$ cat src/rtl/lsu_pkg.sv
`default_nettype none
// ============================================================================
// Module   : lsu_pkg
// Purpose  : Shared definitions for the load/store unit.
//            Size encodings, FSM state type, lane mask and alignment helpers.
// Revision : 1.0  initial release
// ============================================================================
package lsu_pkg;

  localparam logic [1:0] SZ_B = 2'b00;
  localparam logic [1:0] SZ_H = 2'b01;
  localparam logic [1:0] SZ_W = 2'b10;
  localparam logic [1:0] SZ_D = 2'b11;

  typedef enum logic [2:0] {
    IDLE   = 3'd0,
    RD     = 3'd1,
    WR     = 3'd2,
    RMW_RD = 3'd3,
    RMW_WR = 3'd4,
    RESP   = 3'd5
  } lsu_state_e;

  // Right-justified all-ones mask covering the access size.
  function automatic logic [63:0] size_mask(input logic [1:0] size);
    logic [63:0] m;
    case (size)
      SZ_B:    m = 64'h0000_0000_0000_00FF;
      SZ_H:    m = 64'h0000_0000_0000_FFFF;
      SZ_W:    m = 64'h0000_0000_FFFF_FFFF;
      default: m = 64'hFFFF_FFFF_FFFF_FFFF;
    endcase
    return m;
  endfunction

  // An access is misaligned when the lane offset is not a multiple of its size.
  function automatic logic misaligned(input logic [1:0] size, input logic [2:0] off);
    logic m;
    case (size)
      SZ_B:    m = 1'b0;
      SZ_H:    m = off[0];
      SZ_W:    m = |off[1:0];
      default: m = |off;
    endcase
    return m;
  endfunction

endpackage
`default_nettype wire

$ cat src/rtl/lsu_lane_align.sv
`default_nettype none
// ============================================================================
// Module   : lsu_lane_align
// Purpose  : Combinational lane steering for the LSU.
//            Loads : select lane at byte offset, mask to size, zero/sign extend.
//            Stores: merge right-justified store data into the old doubleword.
// Ports    : i_rdata      old / read doubleword from memory
//            i_wdata      right-justified store data
//            i_size       access size encoding
//            i_off        byte offset within the doubleword
//            i_signed     sign-extend load result
//            o_load_data  extended load result
//            o_merge_data doubleword to write back for a sub-dword store
// Revision : 1.0  initial release
// ============================================================================
module lsu_lane_align
  import lsu_pkg::*;
(
  input  logic [63:0] i_rdata,
  input  logic [63:0] i_wdata,
  input  logic [1:0]  i_size,
  input  logic [2:0]  i_off,
  input  logic        i_signed,
  output logic [63:0] o_load_data,
  output logic [63:0] o_merge_data
);

  logic [5:0]  w_shamt;
  logic [63:0] w_mask;
  logic [63:0] w_shifted;
  logic        w_sign;

  assign w_shamt   = {i_off, 3'b000};
  assign w_mask    = size_mask(i_size);
  assign w_shifted = i_rdata >> w_shamt;

  // Top bit of the selected lane; a full dword never needs extension.
  always_comb begin
    w_sign = 1'b0;
    case (i_size)
      SZ_B:    w_sign = w_shifted[7];
      SZ_H:    w_sign = w_shifted[15];
      SZ_W:    w_sign = w_shifted[31];
      default: w_sign = 1'b0;
    endcase
  end

  assign o_load_data  = (w_shifted & w_mask) | ((i_signed && w_sign) ? ~w_mask : 64'h0);
  assign o_merge_data = (i_rdata & ~(w_mask << w_shamt)) | ((i_wdata & w_mask) << w_shamt);

endmodule
`default_nettype wire

$ cat src/rtl/lsu_ctrl.sv
`default_nettype none
// ============================================================================
// Module   : lsu_ctrl
// Purpose  : Load/store initiator between execute stage and data memory.
//            One request at a time; sub-dword stores use read-modify-write.
// Ports    : clk, rst_n              clock, synchronous active-low reset
//            req_*                   request handshake and fields
//            resp_valid/rdata/err    single-cycle response
//            mem_addr, MemRead,      memory interface (read data is
//            MemWrite, mem_wdata,    combinational, writes land on the
//            mem_rdata               next rising edge)
// Revision : 1.0  initial release
// ============================================================================
module lsu_ctrl
  import lsu_pkg::*;
#(
  parameter int ADDR_W      = 64,
  parameter int DATA_W      = 64,
  parameter int MEM_IDX_LSB = 2
) (
  input  logic              clk,
  input  logic              rst_n,
  input  logic              req_valid,
  output logic              req_ready,
  input  logic              req_write,
  input  logic [1:0]        req_size,
  input  logic              req_signed,
  input  logic [ADDR_W-1:0] req_addr,
  input  logic [DATA_W-1:0] req_wdata,
  output logic              resp_valid,
  output logic [DATA_W-1:0] resp_rdata,
  output logic              resp_err,
  output logic [ADDR_W-1:0] mem_addr,
  output logic              MemRead,
  output logic              MemWrite,
  output logic [DATA_W-1:0] mem_wdata,
  input  logic [DATA_W-1:0] mem_rdata
);

  lsu_state_e        state_q, state_d;
  logic              req_ready_q, req_ready_d;
  logic              resp_valid_q, resp_valid_d;
  logic              resp_err_q, resp_err_d;
  logic [DATA_W-1:0] resp_rdata_q, resp_rdata_d;
  logic [ADDR_W-1:0] mem_addr_q, mem_addr_d;
  logic              mem_read_q, mem_read_d;
  logic              mem_write_q, mem_write_d;
  logic [DATA_W-1:0] mem_wdata_q, mem_wdata_d;
  logic [1:0]        size_q, size_d;
  logic              signed_q, signed_d;
  logic [2:0]        off_q, off_d;
  logic [DATA_W-1:0] wdata_q, wdata_d;

  logic [63:0]       w_load_data;
  logic [63:0]       w_merge_data;

  // Steering works on latched request fields and the live memory read data.
  lsu_lane_align u_lane_align (
    .i_rdata      (mem_rdata),
    .i_wdata      (wdata_q),
    .i_size       (size_q),
    .i_off        (off_q),
    .i_signed     (signed_q),
    .o_load_data  (w_load_data),
    .o_merge_data (w_merge_data)
  );

  always_comb begin
    state_d      = state_q;
    resp_valid_d = 1'b0;
    resp_err_d   = 1'b0;
    resp_rdata_d = resp_rdata_q;
    mem_addr_d   = mem_addr_q;
    mem_read_d   = 1'b0;
    mem_write_d  = 1'b0;
    mem_wdata_d  = mem_wdata_q;
    size_d       = size_q;
    signed_d     = signed_q;
    off_d        = off_q;
    wdata_d      = wdata_q;

    case (state_q)
      IDLE: begin
        if (req_valid && req_ready_q) begin
          size_d     = req_size;
          signed_d   = req_signed;
          off_d      = req_addr[2:0];
          wdata_d    = req_wdata;
          // Doubleword index placed at MEM_IDX_LSB, low bits zero.
          mem_addr_d = (req_addr >> 3) << MEM_IDX_LSB;
          if (misaligned(req_size, req_addr[2:0])) begin
            state_d      = RESP;
            resp_valid_d = 1'b1;
            resp_err_d   = 1'b1;
            resp_rdata_d = '0;
          end else if (!req_write) begin
            state_d    = RD;
            mem_read_d = 1'b1;
          end else if (req_size == SZ_D) begin
            state_d     = WR;
            mem_write_d = 1'b1;
            mem_wdata_d = req_wdata;
          end else begin
            state_d    = RMW_RD;
            mem_read_d = 1'b1;
          end
        end
      end
      RD: begin
        state_d      = RESP;
        resp_valid_d = 1'b1;
        resp_rdata_d = w_load_data;
      end
      WR: begin
        state_d      = RESP;
        resp_valid_d = 1'b1;
        resp_rdata_d = '0;
      end
      RMW_RD: begin
        state_d     = RMW_WR;
        mem_write_d = 1'b1;
        mem_wdata_d = w_merge_data;
      end
      RMW_WR: begin
        state_d      = RESP;
        resp_valid_d = 1'b1;
        resp_rdata_d = '0;
      end
      RESP: begin
        state_d = IDLE;
      end
      default: begin
        state_d = IDLE;
      end
    endcase

    req_ready_d = (state_d == IDLE);
  end

  always_ff @(posedge clk) begin
    if (!rst_n) begin
      state_q      <= IDLE;
      req_ready_q  <= 1'b1;
      resp_valid_q <= 1'b0;
      resp_err_q   <= 1'b0;
      resp_rdata_q <= '0;
      mem_addr_q   <= '0;
      mem_read_q   <= 1'b0;
      mem_write_q  <= 1'b0;
      mem_wdata_q  <= '0;
      size_q       <= SZ_B;
      signed_q     <= 1'b0;
      off_q        <= '0;
      wdata_q      <= '0;
    end else begin
      state_q      <= state_d;
      req_ready_q  <= req_ready_d;
      resp_valid_q <= resp_valid_d;
      resp_err_q   <= resp_err_d;
      resp_rdata_q <= resp_rdata_d;
      mem_addr_q   <= mem_addr_d;
      mem_read_q   <= mem_read_d;
      mem_write_q  <= mem_write_d;
      mem_wdata_q  <= mem_wdata_d;
      size_q       <= size_d;
      signed_q     <= signed_d;
      off_q        <= off_d;
      wdata_q      <= wdata_d;
    end
  end

  assign req_ready  = req_ready_q;
  assign resp_valid = resp_valid_q;
  assign resp_err   = resp_err_q;
  assign resp_rdata = resp_rdata_q;
  assign mem_addr   = mem_addr_q;
  assign MemRead    = mem_read_q;
  assign MemWrite   = mem_write_q;
  assign mem_wdata  = mem_wdata_q;

endmodule
`default_nettype wire

$ cat config.mk
export PLATFORM = ihp-sg13g2
export DESIGN_NAME = lsu_ctrl
export DESIGN_NICKNAME = d
export VERILOG_FILES = /design/src/rtl/lsu_pkg.sv /design/src/rtl/lsu_lane_align.sv /design/src/rtl/lsu_ctrl.sv
export SDC_FILE = /design/constraint.sdc
export NUM_CORES = 1
export LEC_CHECK = 0
export CORE_MARGIN = 25
export CORE_UTILIZATION = 25
export DETAILED_ROUTE_END_ITERATION = 10
export DONT_BUFFER_PORTS = 1
export GPL_ROUTABILITY_DRIVEN = 0
export PLACE_DENSITY = 0.43
export SYNTH_ARGS = -nofsm -noshare
export SYNTH_HDL_FRONTEND = slang
export SYNTH_SLANG_ARGS = --single-unit
$ cat constraint.sdc
create_clock -name clk -period 2.01 [get_ports clk]
set_clock_uncertainty 0.15 [all_clocks]
set_input_delay 0.603 -clock clk [delete_from_list [all_inputs] [get_ports clk]]
set_output_delay 0.603 -clock clk [all_outputs]
set_load 0.02 [all_outputs]
# [Yosys cells after proc, flatten, opt, wreduce, memory -nomap -nowiden]
# Index checks and enable logic that the tools add are counted.
[word_totals] input_bits=199 out_inout_bits=197 elab_cells=86 register_bits=267
[op_classes] mux=29 n_shift=3 n_bitwise=10 n_reduce_logical=17 eq_ne=14
[op_table] op="2-to-1 mux 64 bit" count=7
[op_table] op="case mux 64 bit (3 select lines)" count=2
[op_table] op="AND 64 bit" count=3
[op_table] op="NOT 64 bit" count=2
[op_table] op="bitwise OR 64 bit" count=2
[op_table] op="case mux 64 bit (2 select lines)" count=1
[op_table] op="left shift 64 x 6 -> 64 bit" count=2
[op_table] op="right shift 64 x 6 -> 64 bit" count=1
[op_table] op="2-to-1 mux 1 bit" count=11
[op_table] op="!= test 2 bit, second input constant" count=5
[op_table] op="case mux 3 bit (3 select lines)" count=1
[op_table] op="== test 2 bit, second input constant" count=3
[op_table] op="== test 3 x 2 -> 1 bit, second input constant" count=2
[op_table] op="zero test 3 bit" count=2
[op_table] op="2-to-1 mux 3 bit" count=2
[op_table] op="case mux 1 bit (3 select lines)" count=2
[op_table] op="OR reduction 3 bit" count=2
[op_table] op="AND reduction 5 bit" count=1
[op_table] op="== test 2 x 1 -> 1 bit, second input constant" count=2
[op_table] op="zero test 2 bit" count=2
[op_table] op="case mux 1 bit (2 select lines)" count=2
[op_table] op="AND reduction 2 bit" count=2
[op_table] op="OR reduction 2 bit" count=2
[op_table] op="OR reduction 4 bit" count=1
[op_table] op="other kinds (8)" count=11

# [Logic depth before layout (Yosys ltp)]
# Gate-level depths: netlist of the first run.
[depth] word_depth=8 ltp_mapped=11 mapped_depth_nobuf=5

# [Cells and area by module]
# Synthesis of the first run repeated with hierarchy kept, for this count alone.
[unflattened] hier_cells=1891 hier_area_um2=29971.8
[by_module_without_submodules] module="lsu_ctrl" cells_per_inst=1196 seq_area_each_um2=13080.0 area_per_inst_um2=22153.8 n_inst=1
[by_module_without_submodules] module="lsu_lane_align" cells_per_inst=695 seq_area_each_um2=0.0 area_per_inst_um2=7818.0 n_inst=1

# [Worst setup path before layout of the first run]
# OpenSTA, ideal clock, no wires.
[synth_timing] path_kind="input port to flip-flop" start="in mem_rdata[63]" end="reg resp_rdata_q[32] (netlist: resp_rdata[32])" setup_ps=138 path_stages=8 required_time_ps=1722 arrival_time_ps=1450 n_path_buf=3 slack_ps=272 path_cell_list="buf_2 -> mux2_2 -> mux4_1 -> and3_1 -> nor3_2 -> buf_8 -> buf_8 -> a221oi_1"
[synth_via] elab_chain_len=6
[synth_rtl] element="start, declared" line="lsu_ctrl.sv:37" source="input logic [DATA_W-1:0] mem_rdata"
[synth_rtl] element="right shift 64 x 6 -> 64 bit" line="lsu_lane_align.sv:35" source="assign w_shifted = i_rdata >> w_shamt;"
[synth_rtl] element="case mux 1 bit (3 select lines)" line="lsu_lane_align.sv:40" source="case (i_size)"
[synth_rtl] element="logical AND 1 bit" line="lsu_lane_align.sv:48" source="assign o_load_data = (w_shifted & w_mask) | ((i_signed && w_sign) ? ~w_mask : 64'h0);"
[synth_rtl] element="2-to-1 mux 64 bit" line="lsu_lane_align.sv:48"
[synth_rtl] element="bitwise OR 64 bit" line="lsu_lane_align.sv:48"
[synth_rtl] element="case mux 64 bit (3 select lines)" line="lsu_ctrl.sv:82" source="case (state_q)"
[synth_rtl] element="end signal, assigned" line="lsu_ctrl.sv:160" source="resp_rdata_q <= resp_rdata_d;"
[synth_rtl] element="end, declared" line="lsu_ctrl.sv:44" source="logic [DATA_W-1:0] resp_rdata_q, resp_rdata_d;"
# No other way between the ends.
# A chain may end at the register's enable or synchronous reset.

# [Worst setup path after layout of the first run]
[layout_timing] start="reg off_q[0]" end="reg mem_wdata_q[43] (netlist: mem_wdata[43])"
[layout_via] elab_chain_len=5 word_cells_on_any_way=6 cone_classes="shift (2); mux (1); bitwise (3)"
[layout_rtl] element="start, declared" line="lsu_ctrl.sv:51" source="logic [2:0] off_q, off_d;"
[layout_rtl] element="start signal, assigned" line="lsu_ctrl.sv:153" source="off_q <= '0;"
[layout_rtl] element="start signal, assigned" line="lsu_ctrl.sv:167" source="off_q <= off_d;"
[layout_rtl] element="left shift 64 x 6 -> 64 bit" line="lsu_lane_align.sv:49" source="assign o_merge_data = (i_rdata & ~(w_mask << w_shamt)) | ((i_wdata & w_mask) << w_shamt);"
[layout_rtl] element="NOT 64 bit" line="lsu_lane_align.sv:49"
[layout_rtl] element="AND 64 bit" line="lsu_lane_align.sv:49"
[layout_rtl] element="bitwise OR 64 bit *" line="lsu_lane_align.sv:49"
[layout_rtl] element="case mux 64 bit (2 select lines) *" line="lsu_ctrl.sv:82"
[layout_rtl] element="end signal, assigned" line="lsu_ctrl.sv:164" source="mem_wdata_q <= mem_wdata_d;"
[layout_rtl] element="end, declared" line="lsu_ctrl.sv:48" source="logic [DATA_W-1:0] mem_wdata_q, mem_wdata_d;"
# Every way passes the cells marked *; elsewhere a longest branch is shown, timed or not.

==> flow_metrics.env, run 1 <==
export IMPL_rsz0062_at_grt="false"
export IMPL_startpoint_type="flop"
export IMPL_n_fill_cell=8141
export IMPL_rows=91
export IMPL_grt_max_degree=54
export IMPL_post_place_ws_ns=0.0856
export IMPL_min_delay_worst_endpoint="wdata_q[24]$_SDFFE_PN0P_"
export IMPL_drtPass1Iterations=4
export IMPL_synth_avg_cell_area_sq_um=15.9
export IMPL_synth_compound_area_share_pct=20.6
export IMPL_synth_distinct_cells=38
export IMPL_setup_viol=0
export IMPL_grt_pass1_vias=15478
export IMPL_final_util_pct=28.9
export IMPL_vdd_drop_max_v=0.0112
export IMPL_die_x_microns=398
export IMPL_drv_fanout=0
export IMPL_register_area_sq_um=13100
export IMPL_crit_arrival_ns=1.87
export IMPL_placedCellCount=2270
export IMPL_drt_total_wl_microns=108000
export IMPL_grtUsagemetal3_pct=14.6
export IMPL_drt_iter0_drc=916
export IMPL_synth_seq_area_share_pct=43.1
export IMPL_synth_comb_area_leader="compound AO/OA/AOI/OAI gates"
export IMPL_ys_ff_latch=267
export IMPL_die_h_microns=398
export IMPL_routedWlPerCell_microns=46.5
export IMPL_reg2reg_setup_slack_ns=0.15
export IMPL_hold_start="wdata_q[24]$_SDFFE_PN0P_"
export IMPL_worstMarginPinSlew_ns=0.689
export IMPL_finalMaxSlewViolations=0
export IMPL_gr_total_overflow=0
export IMPL_yosysWarnings=1
export IMPL_synth_area_top_cells="dfrbpq_1 (43%), nand2_1 (8.4%), a21oi_1 (8.0%)"
export IMPL_syn_inst=1914
export IMPL_syn_area_sq_um=30300
export IMPL_worst_setup_path_end_kind="flop"
export IMPL_holdPathStages=2
export IMPL_postPlaceCellArea_sq_um=32300
export IMPL_area_growth_pct=13.9
export IMPL_viasPerCell=6.59
export IMPL_cts_buffers=43
export IMPL_hold_viol=0
export IMPL_initial_core_util_pct=25.4
export IMPL_max_cap_violations=0
export IMPL_slew_headroom_pct=72.5
export IMPL_ios=396
export IMPL_max_freq_mhz=538
export IMPL_hpwlAfterDp_microns=91900
export IMPL_synth_xor_area_share_pct=0.0478
export IMPL_fin_crit_ns=1.86
export IMPL_final_nets=2517
export IMPL_power_density_nw_per_um2=525
export IMPL_fp_coreArea_sq_um=120000
export IMPL_vias=15319
export IMPL_p_leak_uw=5.44
export IMPL_root_buffer="buf_16"
export IMPL_grt_pass1_wl_microns=146000
export IMPL_clock_latency_ns=0.28
export IMPL_diodes=0
export IMPL_hold_path_class="flop to flop"
export IMPL_tns_ns=0
export IMPL_r2r_end="mem_wdata[43]$_SDFFE_PN0P_"
export IMPL_antenna_found_initial=0
export IMPL_clock_sinks=267
export IMPL_cts_tree="done"
export IMPL_metal2_usage_pct=20.1
export IMPL_yosys_area_share_simple_pct=18.5
export IMPL_final_area_sq_um=34600
export IMPL_antenna_left=0
export IMPL_synthMuxAreaShare_pct=7.65
export IMPL_io_buffers=0
export IMPL_htreeDepth=3
export IMPL_busiest_layer="Metal2"
export IMPL_rr_startpoint="off_q[0]$_SDFFE_PN0P_"
export IMPL_n_tap_cell=0
export IMPL_clock_path_buffers=3
export IMPL_crit_fanout=8
export IMPL_final_layout_size_suffix_gt1_share_pct=6.67
export IMPL_critPathKind="flop to flop"
export IMPL_status="finished clean"
export IMPL_finalWorstSetupSlack_ns=0.150
export IMPL_fin_crit_sh_pct=92.5
export IMPL_layout_cells_non_filler=2323
export IMPL_rr_worst_depth=8
export IMPL_drcViolationCount=0
export IMPL_grt_use_total_pct=8.61
export IMPL_synth_top_cell_area_share_pct=43.1
export IMPL_cts_clk_slew_worst_paths_ns=0.02
export IMPL_synth_area_leader_cell="dfrbpq_1"
export IMPL_multi_input_area_sq_um=14200
export IMPL_die_area_sq_um=159000
export IMPL_gr_usage_metal4_pct=0.236
export IMPL_required_ns=2.02
[cell type report]
cell class,count,share of cell area (%)
multi-input cells,1378,41.1
flip-flops and latches,267,37.9
repair buffers,334,8.40
clock buffers,50,6.56
tie cells,270,5.67
inverters,24,0.389
[sequential cells by signal, summed over array words and instances (netlist names)]
signal	cells
resp_err	1
signed_q	1
MemWrite	1
resp_rdata	64
size_q	2
wdata_q	64
off_q	3
MemRead	1
mem_addr	61
req_ready	1
state_q	3
resp_valid	1
mem_wdata	64
[kinds of logic after synthesis]
logic type,Yosys count
xor gates and xnor gates,1
AOI/OAI and AO/OA,598
muxes,118
other,2
and+or+nand+nor,661
DFF,267
buffers and inverters,267
[power breakdown]
group / total, uW / internal (uW) / switching [uW]
logic: 3840 / 1520 / 2330
registers: 8840 / 8130 / 706
clock network: 5440 / 3620 / 1820
total: 18100 / 13300 / 4850
[cells in the final DEF (no fill, tap or decap)]
cell type	instances
buf_8	21
buf_1	257
nor4_1	7
nand2_1	351
nand4_1	2
mux4_1	9
nand3b_1	36
a221oi_1	92
mux2_2	1
or3_1	1
nor3_1	37
a22oi_1	67
tielo	3
nor3_2	3
buf_4	6
a21oi_1	269
nand2b_1	21
tiehi	267
xor2_1	1
and2_1	26
buf_2	50
nor2_1	47
nand3_1	73
or2_1	18
nor2_2	2
a21o_1	45
o21ai_1	115
a21oi_2	10
inv_2	2
dfrbpq_1	267
mux2_1	108
nor4_2	9
and3_1	10
and4_1	1
nor2b_2	1
nor2b_1	16
inv_1	22
buf_16	50
[critical path: stages (launching register included)]
cell and delay (ns):
dfrbpq_1 0.32, buf_2 0.20, buf_1 0.20, mux2_1 0.24
nand2_1 0.06, a21oi_1 0.06, nor4_1 0.30, buf_1 0.16
o21ai_1 0.06
[cells in the mapped netlist, drive strengths merged]
cell	count
or3	1
nor2b	17
dfrbpq	267
nand2b	21
buf	243
inv	24
o21ai	115
a21o	45
mux2	109
or2	18
tiehi	1
tielo	1
nand4	2
nand2	351
nor3	40
and3	10
nand3	73
and2	26
nor2	49
nor4	16
mux4	9
a22oi	67
a221oi	92
a21oi	279
xor2	1
and4	1
nand3b	36
[what timing repair did]
action                                 in CTS  in global routing
gates resized for setup                     0                  1
endpoints found under the hold margin       0                  0
hold buffers                                0                  0
setup endpoints to repair                   0                  5
setup buffers                               0                  3
[layer usage]
| metal | up-vias | wire (microns) |
|---|---|---|
| Metal5 | - | 164 |
| Metal4 | 14 | 3650 |
| Metal3 | 438 | 50800 |
| Metal2 | 7318 | 53300 |
| Metal1 | 7549 | - |
[how the worst max path moves through the flow]
stage | slack (ns) | endpoint | startpoint | depth (start not counted)
4_1_cts | 0.08 | mem_wdata[48]$_SDFFE_PN0P_ | off_q[1]$_SDFFE_PN0P_ | 6
5_1_grt | 0.01 | mem_wdata[25]$_SDFFE_PN0P_ | size_q[1]$_SDFFE_PN0P_ | 7
3_5_place_dp | 0.09 | mem_addr[58]$_SDFFE_PN0P_ | req_valid | 9
3_3_place_gp | 0.1 | mem_wdata[40]$_SDFFE_PN0P_ | off_q[0]$_SDFFE_PN0P_ | 8
2_1_floorplan | 0.27 | resp_rdata[32]$_SDFFE_PN0P_ | mem_rdata[63] | 8
6_report | 0.15 | mem_wdata[43]$_SDFFE_PN0P_ | off_q[0]$_SDFFE_PN0P_ | 8
[per-stage QoR]
stage / hold WS (ns) / total power (uW)
4_1_cts: 0.169 / 18200
3_5_place_dp: 0.162 / 12700
3_3_place_gp: 0.160 / 12700
6_report: 0.162 / 18100
5_1_grt: 0.188 / 18900
2_1_floorplan: 0.127 / 11600
No activity file was read; power rests on OpenSTA's default activity.
==> run 2, diff against run 1 <==
Settings changed: SYNTH_HIERARCHICAL from default to 1.
==> run 2 against run 1 <==
  * Global-route usage down 0.20 points
  * Sequential share of layout area shrank 0.69 points
  * Core utilization rose by 0.71 points
  * First-iteration DRC count is 8.3% higher
  * Non-clock buffer count grew 27
  * Cell area up 1.9%
  * Total power fell by 2.1%
  * Largest power group unchanged
  * Synthesized cell count decreased by 1.2%
  * Die area is 1.1% lower
  * Hold slack worse by 0.013 ns
  * Flip-flop and latch count unchanged
  * Fmax shrank 3.9%
==> flow_metrics.env, run 2 <==
export IMPL_crit_fanout=8
export IMPL_status="finished clean"
export IMPL_synth_most_common_cell="nand2_1"
export IMPL_worstMarginPinSlew_ns=0.403
export IMPL_drtPass1Iterations=5
export IMPL_wl_metal3_microns=49200
export IMPL_vias=15069
export IMPL_crit_arrival_ns=1.95
export IMPL_crit_slowest_cell="buf_1"
export IMPL_power_density_nw_per_um2=504
export IMPL_io_buffers=0
export IMPL_grt_max_degree=134
export IMPL_routedWlPerCell_microns=44.2
export IMPL_final_nets=2564
export IMPL_drt_iter0_drc=992
export IMPL_grt_use_total_pct=8.41
export IMPL_initial_core_util_pct=25.2
export IMPL_postCtsHoldBufs=0
export IMPL_synth_distinct_cells=36
export IMPL_die_x_microns=396
export IMPL_clock_latency_ns=0.29
export IMPL_drv_fanout=0
export IMPL_cts_buffers=43
export IMPL_synth_avg_cell_area_sq_um=15.9
export IMPL_antenna_left=0
export IMPL_setup_viol=0
export IMPL_layout_cells_non_filler=2376
export IMPL_drcViolationCount=0
export IMPL_final_layout_size_suffix_gt1_share_pct=7.00
export IMPL_cp_cell_sequence="buf_2, buf_1, buf_1, mux2_1, mux2_1, mux2_1, and2_1, a21o_1"
export IMPL_fp_coreArea_sq_um=119000
export IMPL_area_growth_pct=17.5
export IMPL_startpoint="off_q[0]$_SDFFE_PN0P_"
export IMPL_post_place_ws_ns=-0.0478
export IMPL_ios=396
export IMPL_ys_flop_type="dfrbpq_1"
export IMPL_dr_wl_metal4_microns=3450
export IMPL_cts_tree="done"
export IMPL_hold_viol=0
export IMPL_hold_path_class="flop to flop"
export IMPL_finalWorstSetupSlack_ns=0.0744
export IMPL_root_buffer="buf_16"
export IMPL_hpwlAfterDp_microns=88600
export IMPL_die_area_sq_um=157000
export IMPL_synth_common_cells="nand2_1 (445), dfrbpq_1 (267), a21oi_1 (200)"
export IMPL_placedCellCount=2317
export IMPL_viasPerCell=6.34
export IMPL_vdd_drop_max_v=0.0125
export IMPL_gr_total_overflow=0
export IMPL_cts_clk_slew_worst_paths_ns=0.03
export IMPL_synth_area_leader_cell="dfrbpq_1"
export IMPL_rows=91
export IMPL_clock_path_buffers=3
export IMPL_drt_total_wl_microns=105000
export IMPL_cpMostUsedCell="mux2_1"
export IMPL_synth_seq_area_share_pct=43.6
export IMPL_rsz0062_at_grt="true"
export IMPL_max_freq_mhz=517
export IMPL_hold_start="wdata_q[59]$_SDFFE_PN0P_"
export IMPL_critPathKind="flop to flop"
export IMPL_grt_pass1_wl_microns=142000
export IMPL_fin_crit_sh_pct=96.3
export IMPL_max_stage_delay_ns=0.28
export IMPL_worst_setup_path_end_kind="flop"
export IMPL_ys_ff_latch=267
export IMPL_tns_ns=0
export IMPL_final_cell_mix="nand2_1 (444), tiehi (267), dfrbpq_1 (266)"
export IMPL_clock_sinks=267
export IMPL_yosysWarnings=4
export IMPL_synth_top_cell_area_share_pct=43.6
export IMPL_p_leak_uw=5.36
export IMPL_finalMaxSlewViolations=0
export IMPL_required_ns=2.03
export IMPL_die_h_microns=396
export IMPL_metal2_length_microns=51900
export IMPL_final_common_cell="nand2_1"
export IMPL_synth_area_top_cells="dfrbpq_1 (44%), nand2_1 (11%), mux2_1 (8.8%)"
export IMPL_grt_pass1_vias=15244
export IMPL_htreeDepth=3
export IMPL_n_tap_cell=0
export IMPL_max_cap_violations=0
export IMPL_slew_headroom_pct=83.9
export IMPL_antenna_found_initial=2
export IMPL_fin_crit_ns=1.94
export IMPL_startpoint_type="flop"
export IMPL_syn_area_sq_um=30000
export IMPL_syn_inst=1891
export IMPL_rr_startpoint="off_q[0]$_SDFFE_PN0P_"
==> run 2: changes by cell type after synthesis, sizes merged, moves of 21 or more <==
| cell | before | now |
|---|---|---|
| nand4 | 2 | 65 |
| and2 | 26 | 84 |
| buf | 243 | 200 |
| a221oi | 92 | 19 |
| nand2 | 351 | 445 |
| a21oi | 279 | 202 |
| a21o | 45 | 80 |
| mux2 | 109 | 146 |
| nor3 | 40 | 19 |
| nand3b | 36 | 3 |
| nand3 | 73 | 4 |
| o21ai | 115 | 167 |
==> run 2: worst max-delay path: cells and delay by family, from the launching register on <==
family / cells / cell delay, ns
multiplexers: 3 / 0.53
AO/OA/AOI/OAI: 1 / 0.10
buffers and inverters: 3 / 0.71
flip-flops: 1 / 0.24
AND/OR/NAND/NOR: 1 / 0.08
==> run 2: path summary, 6_finish.rpt <==
check | slack, ns | depth (start not counted) | to
max | 0.07 | 8 | resp_rdata[4]$_SDFFE_PN0P_
min | 0.15 | 2 | wdata_q[59]$_SDFFE_PN0P_
max reg2reg | 0.07 | 8 | resp_rdata[4]$_SDFFE_PN0P_
min reg2reg | 0.15 | 2 | wdata_q[59]$_SDFFE_PN0P_
==> run 2: layout make-up <==
class | count | area [sq um]
antenna | 6 | 32.7
clock buffer | 50 | 2270
fill | 8097 | 83700
inverter | 21 | 120
multi-input combinational | 1401 | 14500
sequential | 267 | 13100
tie | 270 | 1960
timing repair buffer | 361 | 3220
==> run 2: metal layers <==
layer / GRT usage [%] / vias to the layer above / part of all wire [%]
Metal1: - / 7502 / -
Metal2: 19.7 / 7143 / 49
Metal3: 14.2 / 399 / 47
Metal4: 0.190 / 25 / 3.3
Metal5: 0.0749 / - / 0.39
==> run 2: cell families after synthesis <==
family,synth area share (%)
muxes,11.8
and+or+nand+nor,19.1
DFF,43.6
buffers and inverters,7.87
other,0.0484
AOI/OAI and AO/OA,17.5
xor gates and xnor gates,0.0969
==> run 2: report_power, final <==
part | switching [uW] | total (uW) | internal, uW
Clock | 1820 | 5440 | 3620
Sequential | 587 | 8640 | 8050
Combinational | 2120 | 3670 | 1540
==> run 2: through the flow <==
step | cell area, sq um | power (uW) | util, % | hold slack (ns)
2_1_floorplan | 31900 | 11100 | - | 0.126
3_3_place_gp | 32900 | 12400 | 27.6 | 0.140
3_5_place_dp | 32900 | 12400 | 27.6 | 0.145
4_1_cts | 35100 | 17900 | 29.6 | 0.152
5_1_grt | 35200 | 18500 | 29.6 | 0.167
6_report | 35200 | 17700 | 29.6 | 0.149
==> run 2: timing repair <==
| action | CTS | global route |
|---|---|---|
| setup endpoints to repair | 1 | 70 |
| pin swaps | 0 | 3 |
| setup buffers | 0 | 3 |
| gates resized for setup | 1 | 6 |
==> run 3, diff against run 2 <==
Settings changed: CELL_PAD_IN_SITES_DETAIL_PLACEMENT from default to 1, CELL_PAD_IN_SITES_GLOBAL_PLACEMENT from default to 1, CORE_ASPECT_RATIO from default to 1.75, PLACE_DENSITY 0.43 to 0.53.
Clock period 2.01 ns to 1.6 ns, I/O delays scaled along.
==> run 3 against run 2 <==
  * The run now ends with setup timing unresolved
  * Clock power is 25% higher
  * Die area grew 0.87%
  * Routed wire length up 9.4%
  * Sequential power grew 25%
  * Sequential share of layout area down 4.4 points
  * Fmax up 4.5%
  * Core utilization rose by 4.1 points
  * Clock-buffer cell count did not move
  * Cell area rose by 14%
  * Hold slack worse by 0.018 ns
  * Non-clock buffer count increased by 215
  * Critical path type unchanged
  * Highest routed layer unchanged
==> flow_metrics.env, run 3 (synthesis gave the netlist of run 2 again) <==
export IMPL_postCtsHoldBufs=0
export IMPL_grt_pass1_wl_microns=157000
export IMPL_final_layout_size_suffix_gt1_share_pct=19.6
export IMPL_vdd_drop_max_v=0.00758
export IMPL_power_switching_uw=6230
export IMPL_grt_pass1_vias=16783
export IMPL_worstMarginPinSlew_ns=0.456
export IMPL_internal_power_uw=18000
export IMPL_wl_metal3_microns=48800
export IMPL_grt_use_total_pct=9.26
export IMPL_die_h_microns=508
export IMPL_rsz0062_at_grt="true"
export IMPL_initial_core_util_pct=25.3
export IMPL_seq_power_share_pct=44.8
export IMPL_fin_crit_ns=1.85
export IMPL_hold_path_class="input pin to flop"
export IMPL_power_density_nw_per_um2=605
export IMPL_final_nets=2779
export IMPL_final_common_cell="nand2_1"
export IMPL_placedCellCount=2453
export IMPL_grt_max_degree=134
export IMPL_max_cap_violations=0
export IMPL_area_growth_pct=33.3
export IMPL_cts_tree="done"
export IMPL_viasPerCell=6.40
export IMPL_final_util_pct=33.7
export IMPL_crit_slowest_cell="mux4_1"
export IMPL_hold_viol=0
export IMPL_io_buffers=0
export IMPL_drcViolationCount=0
export IMPL_startpoint_type="flop"
export IMPL_tns_ns=-16.20
export IMPL_die_area_sq_um=158000
export IMPL_drt_total_wl_microns=115000
export IMPL_clkPwrFrac_pct=28.2
export IMPL_rows=120
export IMPL_gr_total_overflow=0
export IMPL_hpwlAfterDp_microns=97500
export IMPL_die_x_microns=312
export IMPL_fin_crit_sh_pct=116
export IMPL_required_ns=1.62
export IMPL_dr_wl_metal4_microns=7820
export IMPL_clock_sinks=267
export IMPL_n_tap_cell=0
export IMPL_p_comb_share_pct=27.0
export IMPL_status="finished, violations left"
export IMPL_cpMostUsedCell="buf_8"
export IMPL_max_freq_mhz=540
export IMPL_drv_fanout=0
export IMPL_layout_cells_non_filler=2591
export IMPL_drtPass1Iterations=5
export IMPL_htreeDepth=3
export IMPL_setup_viol=108
export IMPL_finalWorstSetupSlack_ns=-0.253
export IMPL_cts_buffers=43
export IMPL_drt_iter0_drc=1238
export IMPL_critPathKind="flop to flop"
export IMPL_antenna_left=0
export IMPL_p_leak_uw=4.95
export IMPL_root_buffer="buf_16"
export IMPL_cp_cell_sequence="buf_8, buf_16, mux2_1, mux4_1, and4_1, a221oi_1, buf_8, buf_8, o21ai_1, and2_1, a21o_1"
export IMPL_routedWlPerCell_microns=44.3
export IMPL_violations="setup timing"
export IMPL_swShare_pct=25.7
export IMPL_max_stage_delay_ns=0.22
export IMPL_clock_latency_ns=0.29
export IMPL_antenna_found_initial=2
export IMPL_clock_path_buffers=3
export IMPL_hold_ws_ns=0.131
export IMPL_ios=396
export IMPL_fp_coreArea_sq_um=118000
export IMPL_worst_setup_path_end_kind="flop"
export IMPL_p_total_uw=24200
export IMPL_crit_fanout=8
export IMPL_finalMaxSlewViolations=0
export IMPL_vias=16581
export IMPL_cts_clk_slew_worst_paths_ns=0.02
export IMPL_final_cell_mix="nand2_1 (395), buf_1 (292), tiehi (267)"
export IMPL_slew_headroom_pct=81.8
export IMPL_crit_arrival_ns=1.87
export IMPL_metal2_length_microns=58200
-- run 3: critical path, delay by kind of cell, from the launching register on --
family / cells / cell delay (ns)
buf+inv: 4 / 0.45
simple gates: 2 / 0.20
mux: 2 / 0.39
compound gates: 3 / 0.32
flops: 1 / 0.21
-- run 3: final timing paths --
kind	start	slack [ns]	cells past startpoint	end
hold / removal	req_write	0.13	1	req_ready$_SDFF_PN1_
setup / recovery	off_q[0]$_SDFFE_PN0P_	-0.25	11	resp_rdata[47]$_SDFFE_PN0P_
hold reg to reg	wdata_q[61]$_SDFFE_PN0P_	0.15	2	wdata_q[61]$_SDFFE_PN0P_
setup reg to reg	off_q[0]$_SDFFE_PN0P_	-0.25	11	resp_rdata[47]$_SDFFE_PN0P_
-- run 3: cell type report --
type | count | area (sq um)
clock buffer | 50 | 2270
inverter | 21 | 129
fill | 8466 | 78500
multi-input combinational | 1401 | 15200
antenna | 6 | 32.7
timing repair buffer | 576 | 7300
sequential | 267 | 13100
tie | 270 | 1960
-- run 3: what timing repair did --
item | CTS | global route
endpoints found under the hold margin | 0 | 0
resized for setup | 218 | 115
pin swaps | 109 | 143
endpoints found under the setup margin | 127 | 134
setup buffers | 64 | 50
-- run 3: per-layer routing --
metal   track usage [%]  vias to the layer above  share of wire (%)
Metal5                0                        -              0.024
Metal4             1.20                        8                6.8
Metal3             13.9                      627                 42
Metal2             23.0                     7980                 51
Metal1                -                     7966                  -
-- run 3: power by group through the flow --
stage,registers (uW),logic (uW),clock network [uW]
2_1_floorplan,10600,3280,0
3_3_place_gp,10900,5540,0
3_5_place_dp,10900,5610,0
4_1_cts,10900,6180,6920
5_1_grt,10900,7060,7210
6_report,10800,6530,6820
-- run 3: metrics by stage --
stage,instance area [sq um],setup WS (ns)
floorplan,31900,-0.173
global placement,35000,-0.403
detailed placement,35000,-0.436
CTS,39000,-0.249
global route,40000,-0.311
finish,40000,-0.253
